--- config.mk ---
export PLATFORM = ihp-sg13g2
export DESIGN_NAME = pipe_control
export DESIGN_NICKNAME = d
export VERILOG_FILES = /design/src/rtl/pipe_pkg.sv /design/src/rtl/pipe_hazard_detect.sv /design/src/rtl/pipe_control.sv
export SDC_FILE = /design/constraint.sdc
export NUM_CORES = 1
export LEC_CHECK = 0
export ABC_AREA = 1
export BUFFER_PORTS_ARGS = -buffer_cell sg13g2_buf_2
export CORE_AREA = 18 18 81 84
export DETAILED_ROUTE_END_ITERATION = 16
export DIE_AREA = 0 0 99 102
export SYNTH_ARGS = -nofsm -noshare
export SYNTH_HDL_FRONTEND = slang
export SYNTH_HIERARCHICAL = 1
export SYNTH_SLANG_ARGS = --single-unit
--- constraint.sdc ---
create_clock -name clk -period 1 [get_ports clk]
set_input_delay 0.2 -clock clk [delete_from_list [all_inputs] [get_ports clk]]
set_output_delay 0.2 -clock clk [all_outputs]
set_load 0.01 [all_outputs]
--- src/rtl/pipe_pkg.sv ---
// Shared encodings for the five-stage pipeline control slice.
// Holds icode, register-ID and status constants plus the control FSM encoding.
// Used by pipe_control and pipe_hazard_detect.
package pipe_pkg;

  // Instruction codes as held in the stage registers
  localparam logic [3:0] I_HALT    = 4'h0;
  localparam logic [3:0] I_NOP     = 4'h1;
  localparam logic [3:0] I_IRRMOVQ = 4'h2;
  localparam logic [3:0] I_IRMOVQ  = 4'h3;
  localparam logic [3:0] I_RMMOVQ  = 4'h4;
  localparam logic [3:0] I_MRMOVQ  = 4'h5;
  localparam logic [3:0] I_OPQ     = 4'h6;
  localparam logic [3:0] I_JXX     = 4'h7;
  localparam logic [3:0] I_CALL    = 4'h8;
  localparam logic [3:0] I_RET     = 4'h9;
  localparam logic [3:0] I_PUSHQ   = 4'hA;
  localparam logic [3:0] I_POPQ    = 4'hB;

  // Register ID meaning "no register"
  localparam logic [3:0] R_NONE = 4'hF;

  // Status codes; kept as integers so they can be sized to any STAT_W
  localparam int unsigned STAT_AOK = 1;
  localparam int unsigned STAT_HLT = 2;
  localparam int unsigned STAT_ADR = 3;
  localparam int unsigned STAT_INS = 4;

  // Control FSM encoding
  typedef enum logic [1:0] {
    ST_FLUSH   = 2'd0,
    ST_RUN     = 2'd1,
    ST_STOPPED = 2'd2
  } state_t;

endpackage

--- src/rtl/pipe_hazard_detect.sv ---
// Pure combinational hazard and exception classification for the pipeline.
// Zero latency; no state, no handshake.
// Consumed by pipe_control, which turns these terms into stall/bubble controls.
module pipe_hazard_detect
  import pipe_pkg::*;
#(
  parameter int STAT_W = 3
) (
  input  logic [3:0]        D_icode,
  input  logic [3:0]        E_icode,
  input  logic [3:0]        M_icode,
  input  logic [3:0]        E_dstM,
  input  logic [3:0]        d_srcA,
  input  logic [3:0]        d_srcB,
  input  logic              e_Cnd,
  input  logic [STAT_W-1:0] m_stat,
  input  logic [STAT_W-1:0] W_stat,
  output logic              load_use,
  output logic              ret_pend,
  output logic              mispredict,
  output logic              exc_m,
  output logic              exc_w
);

  // Only HLT/ADR/INS stop the machine; AOK and any unknown code are benign
  function automatic logic is_exc(input logic [STAT_W-1:0] s);
    return (s == STAT_W'(STAT_HLT)) || (s == STAT_W'(STAT_ADR)) ||
           (s == STAT_W'(STAT_INS));
  endfunction

  logic e_is_load;

  // Classify the current hazards from the stage register contents
  always_comb begin
    e_is_load  = (E_icode == I_MRMOVQ) || (E_icode == I_POPQ);
    load_use   = e_is_load && (E_dstM != R_NONE) &&
                 ((E_dstM == d_srcA) || (E_dstM == d_srcB));
    ret_pend   = (D_icode == I_RET) || (E_icode == I_RET) || (M_icode == I_RET);
    mispredict = (E_icode == I_JXX) && !e_Cnd;
    exc_m      = is_exc(m_stat);
    exc_w      = is_exc(W_stat);
  end

endmodule

--- src/rtl/pipe_control.sv ---
// Pipeline control: FLUSH/RUN/STOPPED FSM driving stall/bubble, cpu_stat, halted.
// Controls are combinational from state and inputs (zero latency); state is the only registered control.
// Optional performance counters are built when PIPE_PERF_CNT_EN is defined.
module pipe_control
  import pipe_pkg::*;
#(
  parameter int STAT_W = 3,
  parameter int CNT_W  = 32
) (
  input  logic              clk,
  input  logic              rst_n,
  input  logic [3:0]        D_icode,
  input  logic [3:0]        E_icode,
  input  logic [3:0]        M_icode,
  input  logic [3:0]        E_dstM,
  input  logic [3:0]        d_srcA,
  input  logic [3:0]        d_srcB,
  input  logic              e_Cnd,
  input  logic [STAT_W-1:0] m_stat,
  input  logic [STAT_W-1:0] W_stat,
  output logic              F_stall,
  output logic              D_stall,
  output logic              W_stall,
  output logic              D_bubble,
  output logic              E_bubble,
  output logic              M_bubble,
  output logic              set_cc,
  output logic [STAT_W-1:0] cpu_stat,
  output logic              halted
`ifdef PIPE_PERF_CNT_EN
  ,
  output logic [CNT_W-1:0]  cyc_cnt,
  output logic [CNT_W-1:0]  stall_cnt,
  output logic [CNT_W-1:0]  flush_cnt
`endif
);

  state_t state;
  state_t state_nxt;

  logic load_use;
  logic ret_pend;
  logic mispredict;
  logic exc_m;
  logic exc_w;

  pipe_hazard_detect #(
    .STAT_W (STAT_W)
  ) u_hazard (
    .D_icode    (D_icode),
    .E_icode    (E_icode),
    .M_icode    (M_icode),
    .E_dstM     (E_dstM),
    .d_srcA     (d_srcA),
    .d_srcB     (d_srcB),
    .e_Cnd      (e_Cnd),
    .m_stat     (m_stat),
    .W_stat     (W_stat),
    .load_use   (load_use),
    .ret_pend   (ret_pend),
    .mispredict (mispredict),
    .exc_m      (exc_m),
    .exc_w      (exc_w)
  );

  // State register; reset wins over every transition, including from STOPPED
  always_ff @(posedge clk) begin
    if (!rst_n) state <= ST_FLUSH;
    else        state <= state_nxt;
  end

  // Next state and stage controls; while rst_n is low the FLUSH controls are
  // presented so the pipeline is already being cleared during reset
  always_comb begin
    state_nxt = state;
    F_stall   = 1'b0;
    D_stall   = 1'b0;
    W_stall   = 1'b0;
    D_bubble  = 1'b0;
    E_bubble  = 1'b0;
    M_bubble  = 1'b0;
    set_cc    = 1'b0;
    case (rst_n ? state : ST_FLUSH)
      ST_FLUSH: begin
        F_stall   = 1'b1;
        D_bubble  = 1'b1;
        E_bubble  = 1'b1;
        M_bubble  = 1'b1;
        state_nxt = ST_RUN;
      end
      ST_RUN: begin
        F_stall  = load_use | ret_pend;
        // A mispredicted branch squashes D, so it overrides a load-use hold
        D_stall  = load_use & !mispredict;
        D_bubble = mispredict | (ret_pend & !load_use);
        E_bubble = mispredict | load_use;
        M_bubble = exc_m | exc_w;
        W_stall  = exc_w;
        set_cc   = (E_icode == I_OPQ) & !exc_m & !exc_w;
        if (exc_w) state_nxt = ST_STOPPED;
      end
      ST_STOPPED: begin
        F_stall  = 1'b1;
        D_stall  = 1'b1;
        W_stall  = 1'b1;
        E_bubble = 1'b1;
        M_bubble = 1'b1;
      end
      default: begin
        state_nxt = ST_FLUSH;
      end
    endcase
  end

  // Latch the faulting write-back status on the edge that enters STOPPED
  always_ff @(posedge clk) begin
    if (!rst_n) begin
      cpu_stat <= STAT_W'(STAT_AOK);
      halted   <= 1'b0;
    end else if (state == ST_RUN && exc_w) begin
      cpu_stat <= W_stat;
      halted   <= 1'b1;
    end
  end

`ifdef PIPE_PERF_CNT_EN
  // Performance counters advance only in RUN, wrap naturally, freeze in STOPPED
  always_ff @(posedge clk) begin
    if (!rst_n) begin
      cyc_cnt   <= '0;
      stall_cnt <= '0;
      flush_cnt <= '0;
    end else if (state == ST_RUN) begin
      cyc_cnt <= cyc_cnt + CNT_W'(1);
      if (F_stall)    stall_cnt <= stall_cnt + CNT_W'(1);
      if (mispredict) flush_cnt <= flush_cnt + CNT_W'(1);
    end
  end
`endif

endmodule

# Yosys cells after proc, flatten, opt, wreduce, memory -nomap -nowiden
# Index checks and enable logic that the tools add are counted.
[word_totals]
input_bits = 33
register_bits = 6
word_cells = 62
[classes]
eq_ne = 20
mux = 10
n_reduce_logical = 20
bitwise = 9
[ops]
columns = ["cell", "count"]
rows = [
  ["== test 4 bit (second input constant)", 4],
  ["== test 3 x 2 -> 1 bit (second input constant)", 4],
  ["== test 4 x 3 -> 1 bit (second input constant)", 3],
  ["one-hot mux 1 bit (2 select lines)", 6],
  ["== test 4 bit", 2],
  ["logical OR 1 bit", 8],
  ["== test 3 bit (second input constant)", 2],
  ["one-hot mux 2 bit (3 select lines)", 1],
  ["zero test 1 bit", 5],
  ["AND 1 bit", 4],
  ["== test 2 x 1 -> 1 bit (second input constant)", 2],
  ["logical AND 1 bit", 4],
  ["two-way mux 2 bit", 2],
  ["inequality test 4 bit (second input constant)", 1],
  ["OR 1 bit", 4],
  ["== test 2 bit (second input constant)", 1],
  ["zero test 2 bit", 1],
  ["inequality test 2 bit (second input constant)", 1],
  ["AND reduction 2 bit", 1],
  ["OR reduction 2 bit", 1],
  ["two-way mux 1 bit", 1],
  ["NOT 1 bit", 1],
]

# Logic depth before layout (Yosys ltp)
# Gate-level depths: netlist of run 1.
[logic_depth]
ltp_word = 8
ltp_mapped = 8
depth_no_buf = 8

# Modules after synthesis
# Netlist of run 1, hierarchy kept.
[by_module_without_submodules]
columns = ["mod", "instances", "seq_area_each_um2", "area_per_inst_um2", "cells_each"]
rows = [
  ["pipe_control", 1, 293.9, 647.7, 49],
  ["pipe_hazard_detect", 1, 0.0, 373.8, 38],
]

# Worst setup path before layout of run 1
# OpenSTA, ideal clock, no wires.
[synth_timing]
kind = "in2out"
start = "input port W_stat[0]"
end = "output port W_stall"
n_path_buf = 0
setup_slack_ps = 61
stages = 5
required_time_ps = 800
t_arrival_ps = 739
cell_sequence = "inv_1 > a21oi_1 > a21oi_1 > nand3_1 > o21ai_1"
[synth_via]
elab_chain_len = 4
elab_cells_between_ends = 6
cone_classes = "eq/ne: 3; mux: 1; reduce/logical: 2"
[synth_lines]
columns = ["item", "line", "rtl"]
rows = [
  ["from (decl)", "pipe_control.sv:20", "input logic [STAT_W-1:0] W_stat,"],
  ["== test 3 x 2 -> 1 bit", "pipe_hazard_detect.sv:27", "return (s == STAT_W'(STAT_HLT)) || (s == STAT_W'(STAT_ADR)) ||"],
  ["logical OR 1 bit", "pipe_hazard_detect.sv:27", ""],
  ["logical OR 1 bit (*)", "pipe_hazard_detect.sv:27", ""],
  ["named net exc_w", "pipe_control.sv:45", "logic exc_w;"],
  ["one-hot mux 1 bit (2 select lines) (*)", "pipe_control.sv:83", "case (rst_n ? state : ST_FLUSH)"],
  ["to (decl)", "pipe_control.sv:23", "output logic W_stall,"],
]
# Mark *: on every way through the listed nets, which the timed path passes. The rest lies on a longest branch.

# Worst setup path in the final report of run 1
[layout_timing]
start = "input port E_dstM[0]"
end = "output port D_bubble"
[layout_via]
elab_chain_len = 7
elab_cells_between_ends = 10
cone_classes = "eq/ne: 3; mux: 1; bitwise: 2; reduce/logical: 4"
[layout_lines]
columns = ["item", "line", "rtl"]
rows = [
  ["from (decl)", "pipe_control.sv:15", "input logic [3:0] E_dstM,"],
  ["inequality test 4 bit / == test 4 bit (equally long branches)", "pipe_hazard_detect.sv:36, pipe_hazard_detect.sv:37", ""],
  ["logical AND 1 bit / logical OR 1 bit (equally long branches)", "pipe_hazard_detect.sv:36, pipe_hazard_detect.sv:37", ""],
  ["logical AND 1 bit (*)", "pipe_hazard_detect.sv:36", "load_use = e_is_load && (E_dstM != R_NONE) &&"],
  ["named net load_use", "pipe_control.sv:41", "logic load_use;"],
  ["zero test 1 bit (*)", "pipe_control.sv:95", "D_bubble = mispredict | (ret_pend & !load_use);"],
  ["AND 1 bit (*)", "pipe_control.sv:95", ""],
  ["OR 1 bit (*)", "pipe_control.sv:95", ""],
  ["one-hot mux 1 bit (2 select lines) (*)", "pipe_control.sv:83", ""],
  ["to (decl)", "pipe_control.sv:24", "output logic D_bubble,"],
]
# Marks and branches as above.

==> impl_metrics.py, run 1 <==
metrics = {
    "floorplan": {
        "rows": 17,
        "start_util_pct": 25.5,
        "die_h_um": 102,
        "dieArea_um2": 10100,
        "die_x_um": 99,
        "tapCellCount": 0,
        "io_pins": 44,
        "core_um2": 4010,
    },
    "yosys": {
        "ys_seq_elements": 6,
        "synth_warnings": 4,
        "avgSynthCellArea_um2": 11.7,
        "seq_area_frac_synth_pct": 28.8,
        "syn-instance-count": 87,
        "synth_cell_type_count": 19,
        "syn_area_um2": 1020,
    },
    "layout": {
        "fillers": 265,
        "multi_input_area_um2": 722,
        "final_cell_mix": "buf_2 (36), buf_1 (18), nand2_1 (12)",
        "postLayoutCellArea_um2": 1890,
        "drive_gt1_share_pct": 44.2,
        "final_common_cell": "buf_2",
        "final_nets": 191,
        "n_antenna_cell": 0,
        "syn2layout_area_growth_pct": 85.1,
        "seqCellArea_um2": 298,
    },
    "critical_path": {
        "start_kind": "input pin",
        "critPathRequiredTime_ns": 0.80,
        "cp.arrival_ns": 0.86,
        "crit_fanout": 3,
        "r2r_end": "cpu_stat[2]$_SDFFE_PN0P_",
        "crit_type": "in2out",
        "ff2ff_setup_slack_ns": 0.25,
        "reg2reg_depth": 5,
        "cp-end-kind": "output port",
        "regToRegStartpoint": "state[1]$_SDFFE_PN0P_",
    },
    "routing": {
        "drt_first_iter_violations": 24,
        "drc": 0,
        "avgViaCountPerCell": 4.53,
        "drt-total-wl_mm": 3.10,
        "vias": 707,
        "dr.pass1.iters": 4,
        "drtAntennaViolNets": 0,
        "wl_per_cell_um": 19.9,
    },
    "power": {
        "seqPwrFrac_pct": 49.8,
        "swShare_pct": 23.2,
        "power.total_uw": 717,
        "ir_worst_vdd_mv": 2.31,
        "p_leak_nw": 143,
        "p_int_uw": 550,
        "power.clock.fraction_pct": 16.1,
        "netSwitchingPower_uw": 167,
        "p_per_area_nw_per_um2": 379,
        "p_comb_share_pct": 34.1,
    },
    "job": {
        "drv_cap": 0,
    },
    "timing": {
        "worst_pin_slew_ns": 0.124,
        "rsz0062_at_grt": "yes",
        "relSlewSlack_pct": 95.1,
        "drv_slew": 0,
        "timing.final.ws_setup_ns": -0.0625,
        "final-hold-violation-count": 0,
        "tns_ns": -0.208,
        "drv_fanout": 0,
        "fin_crit_sh_pct": 106,
        "fin_crit_ns": 1.06,
        "whs_ns": 0.260,
        "setup_violations": 4,
        "max_freq_ghz": 0.941,
        "fin_skew_ns": 0.000654,
    },
    "hold_path": {
        "hp-class": "in2reg",
        "min_to": "state[0]$_SDFFE_PN0P_",
        "min_from": "rst_n",
        "min_delay_path_depth": 2,
    },
    "cts": {
        "numCtsBuffers": 3,
        "clk_pin_slew_ns": 0.04,
        "root_buffer": "buf_2",
        "cts_tree": "built",
        "htreeDepth": 1,
        "clk_path_buf_depth": 2,
        "cts_num_sinks": 6,
        "clk_latency_ns": 0.15,
    },
    "placement": {
        "post_dp_cell_area_um2": 1530,
        "dp.final_hpwl_mm": 2.53,
        "routabilityCongestion": 0.595,
        "port_buffers": 43,
    },
    "global_routing": {
        "grt_max_degree": 8,
        "grt_pass1_wl_mm": 4.74,
        "first_global_vias": 743,
        "grt_overflow": 0,
        "antenna_found_initial": 0,
        "grt_usage_pct": 4.33,
    },
    "outcome": {
        "status": "finished with violations",
        "violations": "setup timing",
    },
}
-- layout make-up --
| class | instances | area share (%) |
|---|---|---|
| inverter | 11 | 4.80 |
| timing repair buffer | 61 | 37.5 |
| multi-input combinational | 69 | 38.2 |
| clock buffer | 3 | 1.44 |
| tie | 6 | 2.30 |
| sequential | 6 | 15.7 |
-- kinds of logic after synthesis --
family	count (synthesis)	share of synthesized area (%)
other cells	1	0.711
flops	6	28.8
xor+xnor	8	11.4
buf+inv	11	6.93
compound gates	13	11.7
simple gates	48	40.5
-- registers in the layout, indices dropped and copies added, names as in the netlist --
register	cells
cpu_stat	3
state	2
halted	1
-- timing repair --
action | CTS | global route
setup endpoints to repair | 6 | 6
hold buffers | 0 | 0
resized for setup | 13 | 20
pin swaps | 9 | 14
setup buffers | 2 | 5
-- synthesized netlist by cell type (all sizes together) --
master | instances | area [um2]
nand3 | 7 | 63.5
tiehi | 1 | 7.26
a22oi | 1 | 10.8
o21ai | 5 | 45.4
nand2b | 4 | 36.3
and3 | 1 | 12.7
xnor2 | 8 | 116
dfrbpq | 6 | 294
inv | 11 | 70.8
nand4 | 1 | 10.9
nor2 | 11 | 79.8
nor2b | 6 | 58.1
nor4 | 1 | 10.9
nand3b | 2 | 25.4
a21oi | 7 | 63.5
nand2 | 15 | 116
-- layer usage --
metal | GRT usage, % | routed length (um) | vias to the layer above
Metal5 | 0 | 0 | -
Metal4 | 0 | 2 | 0
Metal3 | 6.39 | 1260 | 2
Metal2 | 11.4 | 1840 | 286
Metal1 | - | - | 419
-- worst max-delay path: stages --
cell and delay [ns]:
buf_8 0.05, nand4_1 0.14, nor2b_1 0.11, nor2b_2 0.09, nand2b_1 0.08, a22oi_1 0.08, buf_2 0.10
-- how the worst max path moves through the flow --
| stage | startpoint | endpoint | slack, ns | cells after the start |
|---|---|---|---|---|
| finish | E_dstM[0] | D_bubble | -0.06 | 7 |
| global route | d_srcB[3] | D_stall | -0.15 | 9 |
| CTS | E_icode[2] | D_bubble | -0.08 | 10 |
| detailed placement | E_icode[2] | E_bubble | -0.14 | 10 |
| global placement | E_dstM[0] | E_bubble | -0.11 | 9 |
| floorplan | W_stat[0] | W_stall | 0.06 | 5 |
-- power groups by stage --
| stage | Sequential [mW] | Combinational, mW | Clock [mW] |
|---|---|---|---|
| finish | 0.357 | 0.244 | 0.116 |
| floorplan | 0.360 | 0.0838 | 0 |
| global route | 0.359 | 0.268 | 0.135 |
| global placement | 0.359 | 0.180 | 0 |
| detailed placement | 0.360 | 0.184 | 0 |
| CTS | 0.356 | 0.210 | 0.120 |
-- through the flow --
stage,cells,util (%),setup WS (ns)
after floorplan,92,-,0.0606
after global placement,146,38.1,-0.113
after detailed placement,146,38.1,-0.142
after CTS,151,42.4,-0.0757
after global routing,156,47.1,-0.149
final,156,47.1,-0.0625
(Power assumes the default switching activity.)
==> run 2, diff against run 1 <==
--- a/config.mk
+++ b/config.mk
@@ -6,7 +6,8 @@
 export NUM_CORES = 1
 export LEC_CHECK = 0
 export ABC_AREA = 1
-export BUFFER_PORTS_ARGS = -buffer_cell sg13g2_buf_2
+export BUFFER_PORTS_ARGS = -buffer_cell sg13g2_buf_4
+export CAP_MARGIN = 5
 export CORE_AREA = 18 18 81 84
 export DETAILED_ROUTE_END_ITERATION = 16
 export DIE_AREA = 0 0 99 102
==> run 2 against run 1 <==
  * The run still ends with setup timing unresolved
  * Sequential cell count stayed put
  * Cell count increased by 0.64%
  * Global-route usage hardly changed
  * Clock power shrank 3%
  * Cell area is 7.3% higher
  * Critical path type unchanged
  * Critical endpoint is now D_stall
  * Largest cell class is now buffers
  * Largest power group unchanged
==> impl_metrics.py, run 2 (synthesized netlist as in run 1, its figures left out) <==
metrics = {
    "layout": {
        "n_antenna_cell": 0,
        "postLayoutCellArea_um2": 2030,
        "drive_gt1_share_pct": 43.3,
        "fin_cells": 157,
        "finish.utilization_pct": 50.6,
        "final_cell_mix": "buf_4 (38), buf_1 (19), nand2_1 (12), inv_1 (8), xnor2_1 (8)",
        "final_common_cell": "buf_4",
        "regMostFlops": "cpu_stat",
        "reg.largest.list": "cpu_stat: 3 flops, state: 2 flops, halted: 1 flops",
        "syn2layout_area_growth_pct": 98.6,
        "largest_reg_flops": 3,
        "final_nets": 192,
    },
    "routing": {
        "vias": 714,
        "drc": 0,
        "wl_per_cell_um": 18.7,
        "drtAntennaViolNets": 0,
        "dr.pass1.iters": 4,
        "drt-total-wl_mm": 2.94,
        "drt_first_iter_violations": 28,
        "avgViaCountPerCell": 4.55,
    },
    "critical_path": {
        "crit_type": "in2out",
        "regToRegStartpoint": "state[1]$_SDFFE_PN0P_",
        "critPathRequiredTime_ns": 0.80,
        "ff2ff_setup_slack_ns": 0.17,
        "cp-end-kind": "output port",
        "crit_fanout": 3,
        "r2r_end": "cpu_stat[2]$_SDFFE_PN0P_",
        "reg2reg_depth": 6,
        "start_kind": "input pin",
        "cp.arrival_ns": 0.89,
        "startpoint": "E_icode[1]",
        "critPathCapture": "D_stall",
    },
    "power": {
        "power.total_uw": 736,
        "p_leak_nw": 140,
        "p_per_area_nw_per_um2": 363,
        "ir_worst_vdd_mv": 1.14,
    },
    "global_routing": {
        "antenna_found_initial": 0,
        "first_global_vias": 801,
        "grt_overflow": 0,
        "grt_max_degree": 9,
        "grt_pass1_wl_mm": 4.85,
        "grt_usage_pct": 4.34,
    },
    "placement": {
        "routabilityCongestion": 0.584,
        "post_dp_cell_area_um2": 1750,
        "dp.final_hpwl_mm": 2.51,
        "dp_cells": 144,
        "port_buffers": 43,
    },
    "job": {
        "drv_cap": 0,
    },
    "cts": {
        "clk_path_buf_depth": 2,
        "clk_pin_slew_ns": 0.03,
        "holdBufCountCts": 0,
        "cts_num_sinks": 6,
        "root_buffer": "buf_2",
        "htreeDepth": 1,
        "cts_tree": "built",
        "numCtsBuffers": 3,
        "clk_latency_ns": 0.15,
    },
    "timing": {
        "rsz0062_at_grt": "yes",
        "drv_slew": 0,
        "fin_crit_ns": 1.09,
        "timing.final.ws_setup_ns": -0.0893,
        "fin_crit_sh_pct": 109,
        "setup_violations": 4,
        "fin_skew_ns": 0.00565,
        "worst_pin_slew_ns": 0.122,
        "drv_fanout": 0,
        "max_freq_ghz": 0.918,
        "whs_ns": 0.238,
        "relSlewSlack_pct": 95.2,
        "final-hold-violation-count": 0,
    },
    "hold_path": {
        "hp-class": "in2reg",
        "min_from": "rst_n",
    },
    "floorplan": {
        "rows": 17,
        "dieArea_um2": 10100,
        "start_util_pct": 25.5,
        "tapCellCount": 0,
        "core_um2": 4010,
        "io_pins": 44,
        "die_x_um": 99,
        "die_h_um": 102,
    },
    "outcome": {
        "violations": "setup timing",
        "status": "finished with violations",
    },
}
-- run 2: changes by cell type in the layout (fill, tap and decap cells not counted) --
cell	before	now
buf_4	0	38
buf_2	36	3
buf_8	8	3
buf_1	18	19
nor2_1	5	6
nor2_2	6	5
-- run 2: critical path: stages --
cell and delay, ns:
buf_4 0.08, nand2_2 0.05, nor2_2 0.07, a21oi_2 0.04
nor2b_1 0.06, nor2b_2 0.14, nand3_1 0.10, nand2_1 0.05
buf_4 0.10
-- run 2: what timing repair did --
item                                    4_1_cts  5_1_grt
setup buffers                                 2        8
gates resized for setup                      22        5
pin swaps                                     8       12
endpoints found under the setup margin        6        6
-- run 2: how the worst min path moves through the flow --
stage / end / slack (ns) / cells past startpoint
after floorplan: cpu_stat[1]$_SDFFE_PN0P_ / 0.29 / 2
final: cpu_stat[1]$_SDFFE_PN0P_ / 0.24 / 3
after global placement: halted$_SDFFE_PN0P_ / 0.28 / 2
after CTS: cpu_stat[1]$_SDFFE_PN0P_ / 0.24 / 3
after detailed placement: halted$_SDFFE_PN0P_ / 0.29 / 2
after global routing: cpu_stat[1]$_SDFFE_PN0P_ / 0.24 / 3
-- run 2: layout make-up --
class,instances,area (um2)
clock buffers,3,27.2
fillers,249,1980
inverters,11,90.7
multi-input cells,69,719
flip-flops and latches,6,298
tie cells,6,43.5
repair buffers,62,851
-- run 2: stage by stage --
step / TNS (ns) / worst slack, ns
after global routing: -0.859 / -0.216
after global placement: -0.628 / -0.149
after detailed placement: -0.695 / -0.158
after CTS: -0.330 / -0.0858
final: -0.345 / -0.0893
after floorplan: 0 / 0.0606
-- run 2: power breakdown --
group | internal [mW] | switching (mW) | total (mW)
Sequential | 0.348 | 0.0101 | 0.358
Clock | 0.0588 | 0.0534 | 0.112
Combinational | 0.167 | 0.0994 | 0.266
Total | 0.573 | 0.163 | 0.736
-- run 2: per-layer routing --
layer	part of all wire [%]	wire length [um]	GRT usage [%]	vias up
Metal1	-	-	-	420
Metal2	55	1620	10.6	290
Metal3	44	1300	7.06	4
Metal4	0.44	13	0	0
Metal5	0	0	0	-
==> run 3, diff against run 2 <==
--- a/config.mk
+++ b/config.mk
@@ -5,7 +5,6 @@
 export SDC_FILE = /design/constraint.sdc
 export NUM_CORES = 1
 export LEC_CHECK = 0
-export ABC_AREA = 1
 export BUFFER_PORTS_ARGS = -buffer_cell sg13g2_buf_4
 export CAP_MARGIN = 5
 export CORE_AREA = 18 18 81 84
==> run 3 against run 2 <==
  * Count of clock-buffer cells in the layout unchanged
  * Fmax down 16%
  * Sequential share of layout area grew 0.15 points
  * Critical path type unchanged
  * Sequential power fell by 4%
  * Synthesized cell count down 15%
  * Via count is 9.9% lower
  * Cell area shrank 2.2%
  * Hold slack worse by 0.0033 ns
  * Core utilization decreased by 1.1 points
  * The flow still finishes with violations (setup timing)
  * Register-to-register slack better by 0.03 ns
==> impl_metrics.py, run 3 <==
metrics = {
    "cts": {
        "clk_latency_ns": 0.15,
        "clk_pin_slew_ns": 0.05,
        "clk_path_buf_depth": 2,
        "numCtsBuffers": 3,
        "cts_tree": "built",
        "htreeDepth": 1,
        "root_buffer": "buf_2",
        "cts_num_sinks": 6,
    },
    "routing": {
        "drt_first_iter_violations": 27,
        "avgViaCountPerCell": 4.69,
        "drc": 0,
        "dr_wl_metal4_um": 0,
        "dr.pass1.iters": 5,
        "wl_metal2_mm": 1.86,
        "wl_metal3_mm": 1.44,
        "drtAntennaViolNets": 0,
        "wl_per_cell_um": 24.0,
        "vias": 643,
        "drt-total-wl_mm": 3.29,
    },
    "timing": {
        "fin_crit_sh_pct": 129,
        "worst_pin_slew_ns": 0.167,
        "rsz0062_at_grt": "yes",
        "drv_slew": 0,
        "timing.final.ws_setup_ns": -0.293,
        "setup_violations": 6,
        "relSlewSlack_pct": 93.4,
        "drv_fanout": 0,
        "max_freq_ghz": 0.774,
        "final-hold-violation-count": 0,
        "fin_crit_ns": 1.29,
        "tns_ns": -1.20,
        "fin_skew_ns": 0.00629,
    },
    "yosys": {
        "synth_warnings": 4,
        "syn_area_um2": 963,
        "yosys.area.top_type_share_pct": 30.5,
        "ys_seq_elements": 6,
        "synthTopCellsByCount": "nor2_1 (9), o21ai_1 (8), xnor2_1 (8)",
        "avgSynthCellArea_um2": 13.0,
        "seq_area_frac_synth_pct": 30.5,
        "synth_area_leaders": "dfrbpq_1 (31%), xnor2_1 (12%), o21ai_1 (7.5%)",
        "post-synth-top-area-cell": "dfrbpq_1",
        "synth_cell_type_count": 19,
        "syn-instance-count": 74,
        "synth_flop_cell": "dfrbpq_1",
        "synth.most_common_cell": "nor2_1",
    },
    "outcome": {
        "violations": "setup timing",
        "status": "finished with violations",
    },
    "critical_path": {
        "cp-end-kind": "output port",
        "crit_type": "in2out",
        "r2r_end": "cpu_stat[0]$_SDFFE_PN1P_",
        "regToRegStartpoint": "state[0]$_SDFFE_PN0P_",
        "reg2reg_depth": 4,
        "critPathRequiredTime_ns": 0.80,
        "crit_slowest_cell": "a221oi_1",
        "ff2ff_setup_slack_ns": 0.20,
        "start_kind": "input pin",
        "crit_path_max_incr_delay_ns": 0.20,
        "cp.arrival_ns": 1.09,
        "path_buf_inv": 3,
        "startpoint": "d_srcA[0]",
        "path_delay_family": "buffers and inverters",
        "worstPathCellList": "buf_16 -> xnor2_1 -> nand4_1 -> a221oi_1 -> buf_2 -> nor2_2 -> o21ai_1 -> buf_4",
        "crit_fanout": 3,
    },
    "global_routing": {
        "antenna_found_initial": 0,
        "grt_usage_pct": 4.70,
        "grt_overflow": 0,
        "grt_pass1_wl_mm": 5.15,
        "grt_max_degree": 9,
        "first_global_vias": 721,
    },
    "layout": {
        "final_cell_mix": "buf_4 (33), buf_1 (11), o21ai_1 (8), xnor2_1 (8)",
        "reg.largest.list": "cpu_stat: 3 flops, state: 2 flops, halted: 1 flops",
        "n_antenna_cell": 0,
        "fillers": 250,
        "fin_cells": 137,
        "drive_gt1_share_pct": 40.9,
        "largest_reg_flops": 3,
        "regMostFlops": "cpu_stat",
        "seqCellArea_um2": 294,
        "syn2layout_area_growth_pct": 106,
        "finish.utilization_pct": 49.5,
        "multi_input_area_um2": 655,
        "final_common_cell": "buf_4",
        "final_nets": 172,
    },
    "power": {
        "power.total_uw": 715,
        "ir_worst_vdd_mv": 4.43,
        "p_leak_nw": 145,
        "p_per_area_nw_per_um2": 361,
    },
    "floorplan": {
        "dieArea_um2": 10100,
        "die_h_um": 102,
        "start_util_pct": 24.0,
        "die_x_um": 99,
        "rows": 17,
        "io_pins": 44,
        "core_um2": 4010,
        "tapCellCount": 0,
    },
    "hold_path": {
        "min_to": "cpu_stat[1]$_SDFFE_PN0P_",
        "hp-class": "in2reg",
        "min_from": "W_stat[1]",
        "min_delay_path_depth": 3,
    },
    "job": {
        "drv_cap": 0,
    },
    "placement": {
        "dp_cells": 133,
        "dp_slack_ns": -0.339,
        "port_buffers": 43,
        "routabilityCongestion": 0.499,
        "dp.final_hpwl_mm": 2.81,
    },
}
[run 3: cell types whose count changed in the layout (fill, tap and decap cells not counted), sizes merged, moves of 2 or more]
cell,delta
buf,-5
nand2,-10
nand4,+2
inv,-8
and2,+2
nor2,-2
nand2b,+2
a21oi,-2
mux2,+2
o21ai,+3
nor2b,-3
[run 3: through the flow]
stage / hold slack [ns] / area [um2]
after floorplan: 0.291 / 1000
after detailed placement: 0.286 / 1700
final: 0.235 / 1980
after global placement: 0.281 / 1700
after CTS: 0.231 / 1930
after global routing: 0.239 / 1980
[run 3: worst max path at each step]
stage | endpoint | slack, ns | cells after the start
2_1_floorplan | D_stall | -0.11 | 6
3_3_place_gp | D_stall | -0.29 | 8
3_5_place_dp | D_bubble | -0.34 | 9
4_1_cts | D_bubble | -0.32 | 9
5_1_grt | D_bubble | -0.41 | 9
6_report | F_stall | -0.29 | 8
[run 3: layout make-up]
type / count / share of cell area, %
Inverter: 3 / 0.915
Clock buffer: 3 / 1.37
Multi-Input combinational cell: 62 / 33.0
Tie cell: 6 / 2.20
Timing Repair Buffer: 57 / 47.7
Sequential cell: 6 / 14.8
[run 3: cell families after synthesis]
| family | count (synthesis) | share of synthesized area (%) |
|---|---|---|
| AND/OR/NAND/NOR | 38 | 35.0 |
| AO/OA/AOI/OAI | 14 | 13.7 |
| XOR/XNOR | 8 | 12.1 |
| flip-flops | 6 | 30.5 |
| buffers and inverters | 5 | 4.14 |
| multiplexers | 2 | 3.77 |
| other | 1 | 0.753 |
[run 3: repair_timing]
item,in CTS,in global routing
resized for setup,21,6
hold buffers,0,0
pin swaps,13,5
endpoints found under the setup margin,6,9
gates cloned,0,0
setup buffers,3,0
[run 3: report_power, final]
part,internal (mW),switching [mW],total (mW)
clock network,0.0590,0.0595,0.119
registers,0.337,0.00809,0.345
logic,0.169,0.0827,0.252
total,0.565,0.150,0.715
[run 3: worst min-delay path: cells and delay by family]
| kind | cells | cell delay, ns |
|---|---|---|
| compound gates | 1 | 0.06 |
| buf+inv | 1 | 0.06 |
| simple gates | 1 | 0.04 |
[run 3: routing by layer]
layer	share of wire [%]	vias up	GRT usage, %
Metal1	-	378	-
Metal2	56	265	12.9
Metal3	44	0	6.58
Metal4	0	0	0
Metal5	0	-	0
